--- config.mk ---
export PLATFORM = ihp-sg13g2
export DESIGN_NAME = add_serial_nbit
export DESIGN_NICKNAME = d
export VERILOG_FILES = /design/src/rtl/add_serial_nbit.sv
export SDC_FILE = /design/constraint.sdc
export NUM_CORES = 1
export LEC_CHECK = 0
export BUFFER_PORTS_ARGS = -buffer_cell sg13g2_buf_2
export CAP_MARGIN = 20
export CORE_ASPECT_RATIO = 1.25
export CORE_MARGIN = 30
export CORE_UTILIZATION = 34
export DETAILED_ROUTE_END_ITERATION = 7
export PLACE_DENSITY = 0.59
export SKIP_LAST_GASP = 1
export SLEW_MARGIN = 20
export SYNTH_ARGS = -nofsm -noshare
export SYNTH_HDL_FRONTEND = slang
export SYNTH_SLANG_ARGS = --single-unit
--- constraint.sdc ---
create_clock -name clk -period 1.6 [get_ports clk]
set_input_delay 0.24 -clock clk [delete_from_list [all_inputs] [get_ports clk]]
set_output_delay 0.24 -clock clk [all_outputs]
set_load 0.05 [all_outputs]
--- src/rtl/add_serial_nbit.sv ---
// add_serial_nbit: digit-serial add/subtract with carry/overflow/zero flags and start/busy/done handshake
module add_serial_nbit #(
  parameter int WIDTH = 16,
  parameter int DIGIT = 4
) (
  input  logic             clk,
  input  logic             reset,
  input  logic             start,
  input  logic [WIDTH-1:0] a,
  input  logic [WIDTH-1:0] b,
  input  logic             sub,
  input  logic             signed_mode,
  output logic             busy,
  output logic             done,
  output logic [WIDTH-1:0] sum,
  output logic             carry,
  output logic             overflow,
  output logic             zero
);
  localparam int NDIG = WIDTH / DIGIT;
  localparam int KW = NDIG > 1 ? $clog2(NDIG) : 1;
  typedef enum logic [1:0] {S_IDLE, S_RUN, S_FIN} state_t;
  state_t state_q, state_d;
  logic [WIDTH-1:0] a_q, a_d, b_q, b_d, sh_q, sh_d, sum_q, sum_d, res;
  logic [KW-1:0] k_q, k_d;
  logic sub_q, sub_d, sm_q, sm_d, c_q, c_d, am_q, am_d, bm_q, bm_d;
  logic carry_q, carry_d, ovf_q, ovf_d, zero_q, zero_d;
  logic [DIGIT:0] dsum;
  logic [WIDTH+DIGIT-1:0] cat;
  logic accept, last;
  assign accept = start && state_q != S_RUN;
  assign last = state_q == S_RUN && k_q == KW'(NDIG - 1);
  assign dsum = {1'b0, a_q[DIGIT-1:0]} + {1'b0, b_q[DIGIT-1:0] ^ {DIGIT{sub_q}}} + (DIGIT+1)'(c_q);
  // new digit enters at the top; after NDIG shifts the register holds the whole result
  assign cat = {dsum[DIGIT-1:0], sh_q};
  assign res = cat[WIDTH+DIGIT-1:DIGIT];
  always_ff @(posedge clk or posedge reset) begin
    if (reset) state_q <= S_IDLE;
    else state_q <= state_d;
  end
  always_comb begin
    state_d = accept ? S_RUN : last ? S_FIN : state_q == S_FIN ? S_IDLE : state_q;
  end
  always_comb begin
    busy = state_q == S_RUN;
    done = state_q == S_FIN;
  end
  always_comb begin
    a_d = accept ? a : busy ? a_q >> DIGIT : a_q;
    b_d = accept ? b : busy ? b_q >> DIGIT : b_q;
    sub_d = accept ? sub : sub_q;
    sm_d = accept ? signed_mode : sm_q;
    am_d = accept ? a[WIDTH-1] : am_q;
    bm_d = accept ? b[WIDTH-1] ^ sub : bm_q;
    c_d = accept ? sub : busy ? dsum[DIGIT] : c_q;
    k_d = accept ? '0 : busy ? k_q + 1'b1 : k_q;
    sh_d = busy ? res : sh_q;
    sum_d = last ? res : sum_q;
    carry_d = last ? dsum[DIGIT] : carry_q;
    ovf_d = last ? (sm_q ? (am_q == bm_q) && (res[WIDTH-1] != am_q) : dsum[DIGIT] ^ sub_q) : ovf_q;
    zero_d = last ? res == '0 : zero_q;
  end
  always_ff @(posedge clk or posedge reset) begin
    if (reset) begin
      a_q <= '0;
      b_q <= '0;
      sub_q <= 1'b0;
      sm_q <= 1'b0;
      am_q <= 1'b0;
      bm_q <= 1'b0;
      c_q <= 1'b0;
      k_q <= '0;
      sh_q <= '0;
      sum_q <= '0;
      carry_q <= 1'b0;
      ovf_q <= 1'b0;
      zero_q <= 1'b0;
    end else begin
      a_q <= a_d;
      b_q <= b_d;
      sub_q <= sub_d;
      sm_q <= sm_d;
      am_q <= am_d;
      bm_q <= bm_d;
      c_q <= c_d;
      k_q <= k_d;
      sh_q <= sh_d;
      sum_q <= sum_d;
      carry_q <= carry_d;
      ovf_q <= ovf_d;
      zero_q <= zero_d;
    end
  end
  assign sum = sum_q;
  assign carry = carry_q;
  assign overflow = ovf_q;
  assign zero = zero_q;
endmodule

==> impl_metrics.tcl, run 1 <==
set metrics [dict create \
    synth_area_per_cell_um2 17.28 \
    coreArea_mm2 0.01942 \
    r2r_slack_ns 0.09 \
    failed_checks "fanout limit" \
    place_area_mm2 0.007268 \
    slew-limit-headroom_pct 91.02 \
    min_path_type "in2reg" \
    startpoint "c_q$_DFFE_PP0P_" \
    nWellTaps 0 \
    drive_gt1_share_pct 16.94 \
    grt_pass1_wl_um 20280 \
    antenna_found_initial 0 \
    p_leak_uw 0.7586 \
    hpwl_um 10450 \
    post_drt_wl_per_cell_um 27.13 \
    post_drt_via_cell_ratio 6.337 \
    status "finished, violations left" \
    root_buffer "buf_8" \
    cp_max_fo 6 \
    ys_seq_area_share_pct 52.60 \
    syn_to_final_growth_pct 20.24 \
    fin_crit_sh_pct 94.08 \
    start_util_pct 34.54 \
    fin_cells 490 \
    dieArea_mm2 0.04028 \
    r2r-end "overflow$_DFFE_PP0P_" \
    tightest_slew_ns 0.2253 \
    p_per_area_mw_per_mm2 1051 \
    layout.nets 521 \
    grt_usage_pct 4.451 \
    synth_nets 425 \
    final_common_cell "dfrbpq_1" \
    first_global_vias 3077 \
    cts_tree "built" \
    ant_nets 0 \
    max_freq_mhz 664.3 \
    worstSetupEndpointType "register" \
    numCtsBuffers 17 \
    drv_fanout 1 \
    setup_viol 0 \
    yosys_register_bits 72 \
    synth.distinct_cells 30 \
    worstPathArrival_ns 1.67 \
    final_max_slew_viol_count 0 \
    crit_required_ns 1.77 \
    holdPathStages 3 \
    clk_latency_ns 0.30 \
    grt_max_degree 17 \
    cts_sinks 72 \
    antenna_cells 0 \
    die_x_um 185.6 \
    maxCapViolations 0 \
    tns_ns 0 \
    skew_ns 0.01073 \
    worstSetupPathType "reg2reg" \
    routed_wl_um 13300 \
    ctsHoldBuffers 0 \
    rr_worst_depth 8 \
    dp.cells 465 \
    drc 0 \
    min_period_ns 1.505 \
    grt-ovfl-total 0 \
    routabilityCongestion 0.5182 \
    drt_iter0_markers 135 \
    critPathLaunchType "register" \
    cts_htree_levels 4 \
    syn_area_mm2 0.006706 \
    vias 3105 \
    port_buffers 57 \
    io-pin-count 58 \
    regToRegStartpoint "c_q$_DFFE_PP0P_" \
    postLayoutCellArea_mm2 0.008063 \
    holdCritStartpoint "b[14]" \
    yosys_warnings 1 \
    ir_drop_v 0.01034 \
    most-common-layout-cells "72 x dfrbpq_1, 63 x buf_2, 50 x nand2_1" \
    cp-endpoint "overflow$_DFFE_PP0P_" \
    rsz0062_at_grt "no" \
    drtPass1Iterations 4 \
    hold_violations 0 \
    row_count 41 \
    syn_inst 388 \
    clkTransAtPathRegs_ns 0.03 \
    cts_buffer_depth 2 \
    die_h_um 217.0 \
]
## synthesized netlist by cell type
cell      count  area (um2)
a22oi_1       4       43.39
xnor2_1      10       145.2
a221oi_1      5       72.58
or4_2         1       16.33
nand2_2       1       10.89
nor4_1        7       76.20
nor2_1       18       130.6
inv_1        12       65.32
nor3_1        2       18.14
a21o_1        4       50.80
a21oi_1      41       372.0
buf_16        2       90.72
dfrbpq_1     72        3527
and4_1        1       14.52
or3_1         1       12.70
nand2_1      50       362.9
nand3_1       8       72.58
nand2b_1     10       90.72
o21ai_1      46       417.3
and2_1        3       27.22
and3_1        1       12.70
nand4_1       4       43.55
buf_1        23       166.9
nor2b_1      25       226.8
nand3b_1      2       25.40
xor2_1        4       58.06
buf_2         1       9.072
or2_1         1       9.072
mux2_1       27       489.9
buf_8         2       47.17
## metrics by stage
stage | utilization (%) | total power, uW | hold WS, ns | worst slack (ns)
after floorplan | - | 5771 | 0.2605 | 0.2179
after global placement | 37.44 | 6329 | 0.2674 | 0.1730
after detailed placement | 37.44 | 6383 | 0.2694 | 0.09910
after CTS | 41.52 | 8524 | 0.09844 | 0.06207
after global routing | 41.53 | 8885 | 0.1038 | 0.01411
final | 41.53 | 8474 | 0.1199 | 0.09464
## worst min-delay path by stage
stage                          end  slack [ns]
2_1_floorplan   a_q[0]$_DFFE_PP0P_        0.26
3_3_place_gp    b_q[8]$_DFFE_PP0P_        0.27
3_5_place_dp    a_q[5]$_DFFE_PP0P_        0.27
4_1_cts        b_q[14]$_DFFE_PP0P_         0.1
5_1_grt        b_q[13]$_DFFE_PP0P_        0.10
6_report       b_q[14]$_DFFE_PP0P_        0.12
## logic make-up after synthesis
| group | synth area share [%] |
|---|---|
| AO/OA/AOI/OAI | 14.26 |
| buffers and inverters | 5.655 |
| XOR/XNOR | 3.030 |
| multiplexers | 7.305 |
| AND/OR/NAND/NOR | 17.15 |
| flip-flops | 52.60 |
## repair_timing
item                                    in CTS  in global routing
endpoints found under the setup margin       0                  1
resized for setup                            0                  1
setup buffers                                0                  0
## state kept, by name, indices dropped and copies added (netlist names), 2 cells and up
name	count
sum	16
k_q	2
b_q	16
state_q	2
sh_q	12
a_q	16
## critical path, stage by stage (launching register included)
cell and delay, ns:
dfrbpq_1 0.24, buf_1 0.15, inv_1 0.12, a221oi_1 0.17, a21o_1 0.13, a22oi_1 0.10, or4_2 0.30, nand4_1 0.07
nand4_1 0.11
## power by group
group          internal, uW  total (uW)  switching (uW)
sequential             3480        3840             360
combinational          1050        2520            1480
clock                  1510        2110             600
total                  6040        8470            2440
## layout make-up
class                           count  area, um2
Sequential cell                    72       3527
Clock buffer                       17      749.3
Timing Repair Buffer              105      876.4
Multi-Input combinational cell    276       2800
Inverter                           12      67.13
Clock inverter                      8      43.55
Fill cell                        1196      11350
## routing by layer
layer,GRT usage (%),vias to the layer above,wire length [um]
Metal5,0,-,3
Metal4,0.09693,2,422
Metal3,6.688,94,5514
Metal2,11.48,1413,7355
Metal1,-,1596,-
(Power assumes the default switching activity.)
==> run 2, diff against run 1 <==
--- a/config.mk
+++ b/config.mk
@@ -5,13 +5,13 @@
 export SDC_FILE = /design/constraint.sdc
 export NUM_CORES = 1
 export LEC_CHECK = 0
-export BUFFER_PORTS_ARGS = -buffer_cell sg13g2_buf_2
+export BUFFER_PORTS_ARGS = -buffer_cell sg13g2_buf_4
 export CAP_MARGIN = 20
 export CORE_ASPECT_RATIO = 1.25
 export CORE_MARGIN = 30
-export CORE_UTILIZATION = 34
+export CORE_UTILIZATION = 29
 export DETAILED_ROUTE_END_ITERATION = 7
-export PLACE_DENSITY = 0.59
+export PLACE_DENSITY = 0.52
 export SKIP_LAST_GASP = 1
 export SLEW_MARGIN = 20
 export SYNTH_ARGS = -nofsm -noshare
==> run 2 against run 1 <==
The run still ends with fanout limit unresolved. Worst setup slack better by 0.031 ns. Sequential power is essentially flat. Register-to-register slack gained 0.03 ns. Critical path depth stayed put. First-iteration DRC count rose by 12%. Worst hold slack improved by 0.0018 ns. Final area grew 3.9%. Total power is 1.2% higher. Global-route usage fell by 0.19 points. Combinational power up 4%. Clock power hardly changed. Non-clock buffer count is 1 higher. Critical path type unchanged. Largest power group unchanged.
==> impl_metrics.tcl, run 2 (synthesis gave the netlist of run 1 again) <==
set metrics [dict create \
    status "finished, violations left" \
    failed_checks "fanout limit" \
    crit_required_ns 1.76 \
    fillers 1438 \
    grtUsagemetal3_pct 6.338 \
    first_global_vias 3192 \
    start_util_pct 29.79 \
    dp.cells 466 \
    root_buffer "buf_8" \
    post_drt_via_cell_ratio 6.130 \
    drive_gt1_share_pct 16.29 \
    min_period_ns 1.474 \
    grt_usage_pct 4.259 \
    clkTransAtPathRegs_ns 0.03 \
    drt_iter0_markers 151 \
    p_leak_uw 0.9357 \
    worstPathArrival_ns 1.64 \
    metal4_length_um 293 \
    cp_max_fo 7 \
    cts_tree "built" \
    die_h_um 230.0 \
    slew-limit-headroom_pct 90.44 \
    syn_to_final_growth_pct 24.89 \
    io-pin-count 58 \
    postLayoutCellArea_mm2 0.008375 \
    hpwl_um 10840 \
    post_drt_wl_per_cell_um 27.60 \
    antenna_found_initial 0 \
    critPathLaunchType "register" \
    nWellTaps 0 \
    grt_busiest_layer "Metal2" \
    setup_viol 0 \
    worstSetupEndpointType "register" \
    row_count 44 \
    min_path_type "in2reg" \
    place_area_mm2 0.007581 \
    drt-metal2-wl_um 7568 \
    maxCapViolations 0 \
    fin_crit_sh_pct 92.13 \
    cts_sinks 72 \
    grt_pass1_wl_um 21430 \
    port_buffers 57 \
    drc 0 \
    fin_cells 491 \
    max_freq_mhz 678.4 \
    routed_wl_um 13550 \
    crit_chain "buf_1 -> inv_1 -> a22oi_1 -> nand2_2 -> a221oi_1 -> or4_2 -> nand4_1 -> o21ai_1" \
    cts_buffer_depth 2 \
    wl_metal3_um 5689 \
    p_per_area_mw_per_mm2 1024 \
    cpMaxStageDelayCell "a221oi_1" \
    final_common_cell "dfrbpq_1" \
    final_max_slew_viol_count 0 \
    most-common-layout-cells "72 x dfrbpq_1, 57 x buf_4, 50 x nand2_1" \
    rsz0062_at_grt "no" \
    tns_ns 0 \
    dieArea_mm2 0.04509 \
    layout.nets 522 \
    max_stage_delay_ns 0.22 \
    grt-ovfl-total 0 \
    drv_fanout 1 \
    skew_ns 0.007145 \
    tightest_slew_ns 0.2398 \
    grtUsagemetal4_pct 0 \
    finalPower_uw 8577 \
    ant_nets 0 \
    ctsHoldBuffers 0 \
    drtPass1Iterations 4 \
    die_x_um 196.0 \
    worstSetupPathType "reg2reg" \
    numCtsBuffers 17 \
    ir_drop_v 0.01152 \
    utilization_pct 37.20 \
    routabilityCongestion 0.5025 \
    coreArea_mm2 0.02251 \
    antenna_cells 0 \
    clk_latency_ns 0.30 \
    cts_htree_levels 4 \
    hold_violations 0 \
    use_metal2_pct 11.31 \
    vias 3010 \
    grt_max_degree 17 \
]
[run 2: cell types whose count changed in the layout (fill, tap and decap cells not counted), sizes merged]
| cell | change |
|---|---|
| buf | +1 |
[run 2: worst paths after layout]
| path | from | end | slack, ns | cells past startpoint |
|---|---|---|---|---|
| setup reg to reg | c_q$_DFFE_PP0P_ | zero$_DFFE_PP0P_ | 0.13 | 8 |
| hold / removal | a[13] | a_q[13]$_DFFE_PP0P_ | 0.12 | 3 |
| setup / recovery | c_q$_DFFE_PP0P_ | zero$_DFFE_PP0P_ | 0.13 | 8 |
| max in group asynchronous | reset | b_q[11]$_DFFE_PP0P_ | 0.89 | 4 |
| hold reg to reg | b_q[9]$_DFFE_PP0P_ | b_q[5]$_DFFE_PP0P_ | 0.28 | 2 |
| min in group asynchronous | reset | b_q[15]$_DFFE_PP0P_ | 0.19 | 2 |
[run 2: stage by stage]
| stage | setup slack (ns) | hold slack (ns) |
|---|---|---|
| 3_3_place_gp | 0.1673 | 0.2682 |
| 5_1_grt | 0.004182 | 0.1034 |
| 2_1_floorplan | 0.2179 | 0.2605 |
| 3_5_place_dp | 0.1277 | 0.2698 |
| 6_report | 0.1259 | 0.1217 |
| 4_1_cts | 0.1102 | 0.1057 |
[run 2: power by group]
| group | internal (uW) | total (uW) | switching (uW) |
|---|---|---|---|
| combinational | 1160 | 2620 | 1470 |
| clock | 1510 | 2130 | 620 |
| sequential | 3480 | 3820 | 343 |
[run 2: final cells by class]
type	count	area [um2]	share of cell area (%)
Inverter	12	67.13	0.8016
Multi-Input combinational cell	276	2801	33.45
Clock inverter	8	43.55	0.5199
Sequential cell	72	3527	42.11
Clock buffer	17	749.3	8.947
Timing Repair Buffer	106	1187	14.17
[run 2: metal layers]
layer   up-vias  part of all wire, %
Metal5        -                    0
Metal4        0                  2.2
Metal3       52                   42
Metal2     1361                   56
Metal1     1597                    -
[run 2: timing repair]
action,4_1_cts,5_1_grt
setup buffers,0,0
setup endpoints to repair,0,1
gates resized for setup,0,1
[run 2: critical path: cells and delay by family, from the launching register on]
kind	cells	cell delay (ns)
buf+inv	2	0.27
simple gates	3	0.43
flops	1	0.21
compound gates	3	0.43
==> run 3, diff against run 2 <==
--- a/config.mk
+++ b/config.mk
@@ -11,9 +11,7 @@
 export CORE_MARGIN = 30
 export CORE_UTILIZATION = 29
 export DETAILED_ROUTE_END_ITERATION = 7
-export PLACE_DENSITY = 0.52
 export SKIP_LAST_GASP = 1
-export SLEW_MARGIN = 20
 export SYNTH_ARGS = -nofsm -noshare
 export SYNTH_HDL_FRONTEND = slang
 export SYNTH_SLANG_ARGS = --single-unit
==> run 3 against run 2 <==
The flow still finishes with violations (fanout limit). Count of clock-buffer cells in the layout unchanged. Cell count increased by 1.0%. Worst setup slack got worse by 0.058 ns. Utilization increased by 0.19 points. Maximum frequency decreased by 3.8%. Register-to-register slack got worse by 0.06 ns. Via count increased by 0.33%. Global-route usage decreased by 0.099 points. First-iteration DRC count increased by 5.3%. Non-clock buffer count increased by 5. Largest cell class unchanged.
==> impl_metrics.tcl, run 3 (synthesis gave the netlist of run 1 again) <==
set metrics [dict create \
    r2r-end "overflow$_DFFE_PP0P_" \
    routabilityCongestion 0.5042 \
    clkTransAtPathRegs_ns 0.03 \
    ctsHoldBuffers 0 \
    max_freq_mhz 652.7 \
    layout.nets 527 \
    drive_gt1_share_pct 16.33 \
    worstPathArrival_ns 1.70 \
    die_h_um 230.0 \
    fin_crit_sh_pct 95.75 \
    utilization_pct 37.40 \
    whs_endpoint "b_q[14]$_DFFE_PP0P_" \
    rr_worst_depth 7 \
    holdCritStartpoint "b[14]" \
    grtUsagemetal4_pct 0.05966 \
    p_sw_uw 2439 \
    start_util_pct 29.79 \
    drt_iter0_markers 159 \
    place_ws_ns 0.1046 \
    root_buffer "buf_8" \
    final.setup.worst_slack_ns 0.06797 \
    min_path_type "in2reg" \
    cts_buffer_depth 2 \
    critPathLaunchType "register" \
    routed_wl_um 13430 \
    first_global_vias 3130 \
    seq_power_share_pct 44.8 \
    ant_nets 0 \
    post_drt_wl_per_cell_um 27.08 \
    antenna_cells 0 \
    intPower_uw 6158 \
    worstSetupEndpointType "register" \
    place_area_mm2 0.007626 \
    status "finished, violations left" \
    regToRegStartpoint "b_q[1]$_DFFE_PP0P_" \
    io-pin-count 58 \
    hpwl_um 10880 \
    cp_max_fo 8 \
    cts_resized 0 \
    skew_ns 0.006009 \
    ir_drop_v 0.01675 \
    tns_ns 0 \
    use_metal2_pct 11.69 \
    grtUsagemetal3_pct 5.649 \
    die_x_um 196.0 \
    syn_to_final_growth_pct 25.54 \
    p_comb_share_pct 30.6 \
    coreArea_mm2 0.02251 \
    p_sw_share_pct 28.37 \
    r2r_slack_ns 0.07 \
    setup_viol 0 \
    numCtsBuffers 17 \
    grt_usage_pct 4.160 \
    crit_required_ns 1.76 \
    nWellTaps 0 \
    most-common-layout-cells "72 x dfrbpq_1, 58 x buf_4, 50 x nand2_1, 50 x buf_1, 46 x o21ai_1" \
    grt_busiest_layer "Metal2" \
    final_common_cell "dfrbpq_1" \
    p_per_area_mw_per_mm2 1021 \
    slew-limit-headroom_pct 90.76 \
    drc 0 \
    cts_htree_levels 4 \
    tightest_slew_ns 0.2317 \
    port_buffers 57 \
    holdPathStages 3 \
    cts_sinks 72 \
    cts_tree "built" \
    grt-ovfl-total 0 \
    hold_ws_ns 0.1227 \
    hold_violations 0 \
    worstSetupPathType "reg2reg" \
    drtPass1Iterations 4 \
    clkPwrFrac_pct 24.6 \
    postLayoutCellArea_mm2 0.008419 \
    drv_fanout 1 \
    post-cts-setup-buffers 0 \
    dieArea_mm2 0.04509 \
    rsz0062_at_grt "no" \
    failed_checks "fanout limit" \
    final_max_slew_viol_count 0 \
    post_drt_via_cell_ratio 6.089 \
    vias 3020 \
    antenna_found_initial 0 \
    grt_pass1_wl_um 21020 \
    min_period_ns 1.532 \
    maxCapViolations 0 \
    p_leak_uw 0.9357 \
    grt_max_degree 17 \
    row_count 44 \
    clk_latency_ns 0.29 \
]
-- run 3: through the flow --
step / instances / power, uW
after floorplan: 388 / 5771
after global placement: 471 / 6473
after detailed placement: 471 / 6533
after CTS: 496 / 8681
after global routing: 496 / 9050
final: 496 / 8598
-- run 3: per-layer routing --
| metal | up-vias | part of all wire (%) | routed length [um] |
|---|---|---|---|
| Metal5 | - | 0 | 0 |
| Metal2 | 1359 | 59 | 7915 |
| Metal4 | 0 | 2.9 | 383 |
| Metal3 | 52 | 38 | 5135 |
| Metal1 | 1609 | - | - |
-- run 3: worst max path at each step --
| stage | from | end | slack (ns) | cells after the start |
|---|---|---|---|---|
| global placement | b_q[1]$_DFFE_PP0P_ | overflow$_DFFE_PP0P_ | 0.18 | 7 |
| finish | b_q[1]$_DFFE_PP0P_ | overflow$_DFFE_PP0P_ | 0.07 | 7 |
| floorplan | b_q[0]$_DFFE_PP0P_ | overflow$_DFFE_PP0P_ | 0.22 | 9 |
| global route | b_q[0]$_DFFE_PP0P_ | zero$_DFFE_PP0P_ | 0.005 | 8 |
| CTS | b_q[1]$_DFFE_PP0P_ | overflow$_DFFE_PP0P_ | 0.11 | 7 |
| detailed placement | b_q[1]$_DFFE_PP0P_ | overflow$_DFFE_PP0P_ | 0.10 | 7 |
-- run 3: layout make-up --
cell class                 count  area, um2
multi-input combinational    276       2800
timing repair buffer         111       1232
fill                        1438      14090
clock buffer                  17      749.3
sequential                    72       3527
clock inverter                 8      43.55
inverter                      12      67.13
-- run 3: power by group through the flow --
stage | Clock, uW | Sequential [uW] | Combinational, uW
final | 2120 | 3850 | 2630
after global routing | 2220 | 3930 | 2900
after CTS | 2150 | 3860 | 2670
after detailed placement | 0 | 3880 | 2650
after global placement | 0 | 3860 | 2610
after floorplan | 0 | 4060 | 1710
-- run 3: worst max-delay path: stages (launching register included) --
cell and delay [ns]:
dfrbpq_1 0.24, a21o_1 0.14, a221oi_1 0.22, a21o_1 0.20, a221oi_1 0.14, or4_2 0.30
nand4_1 0.07, nand4_1 0.09
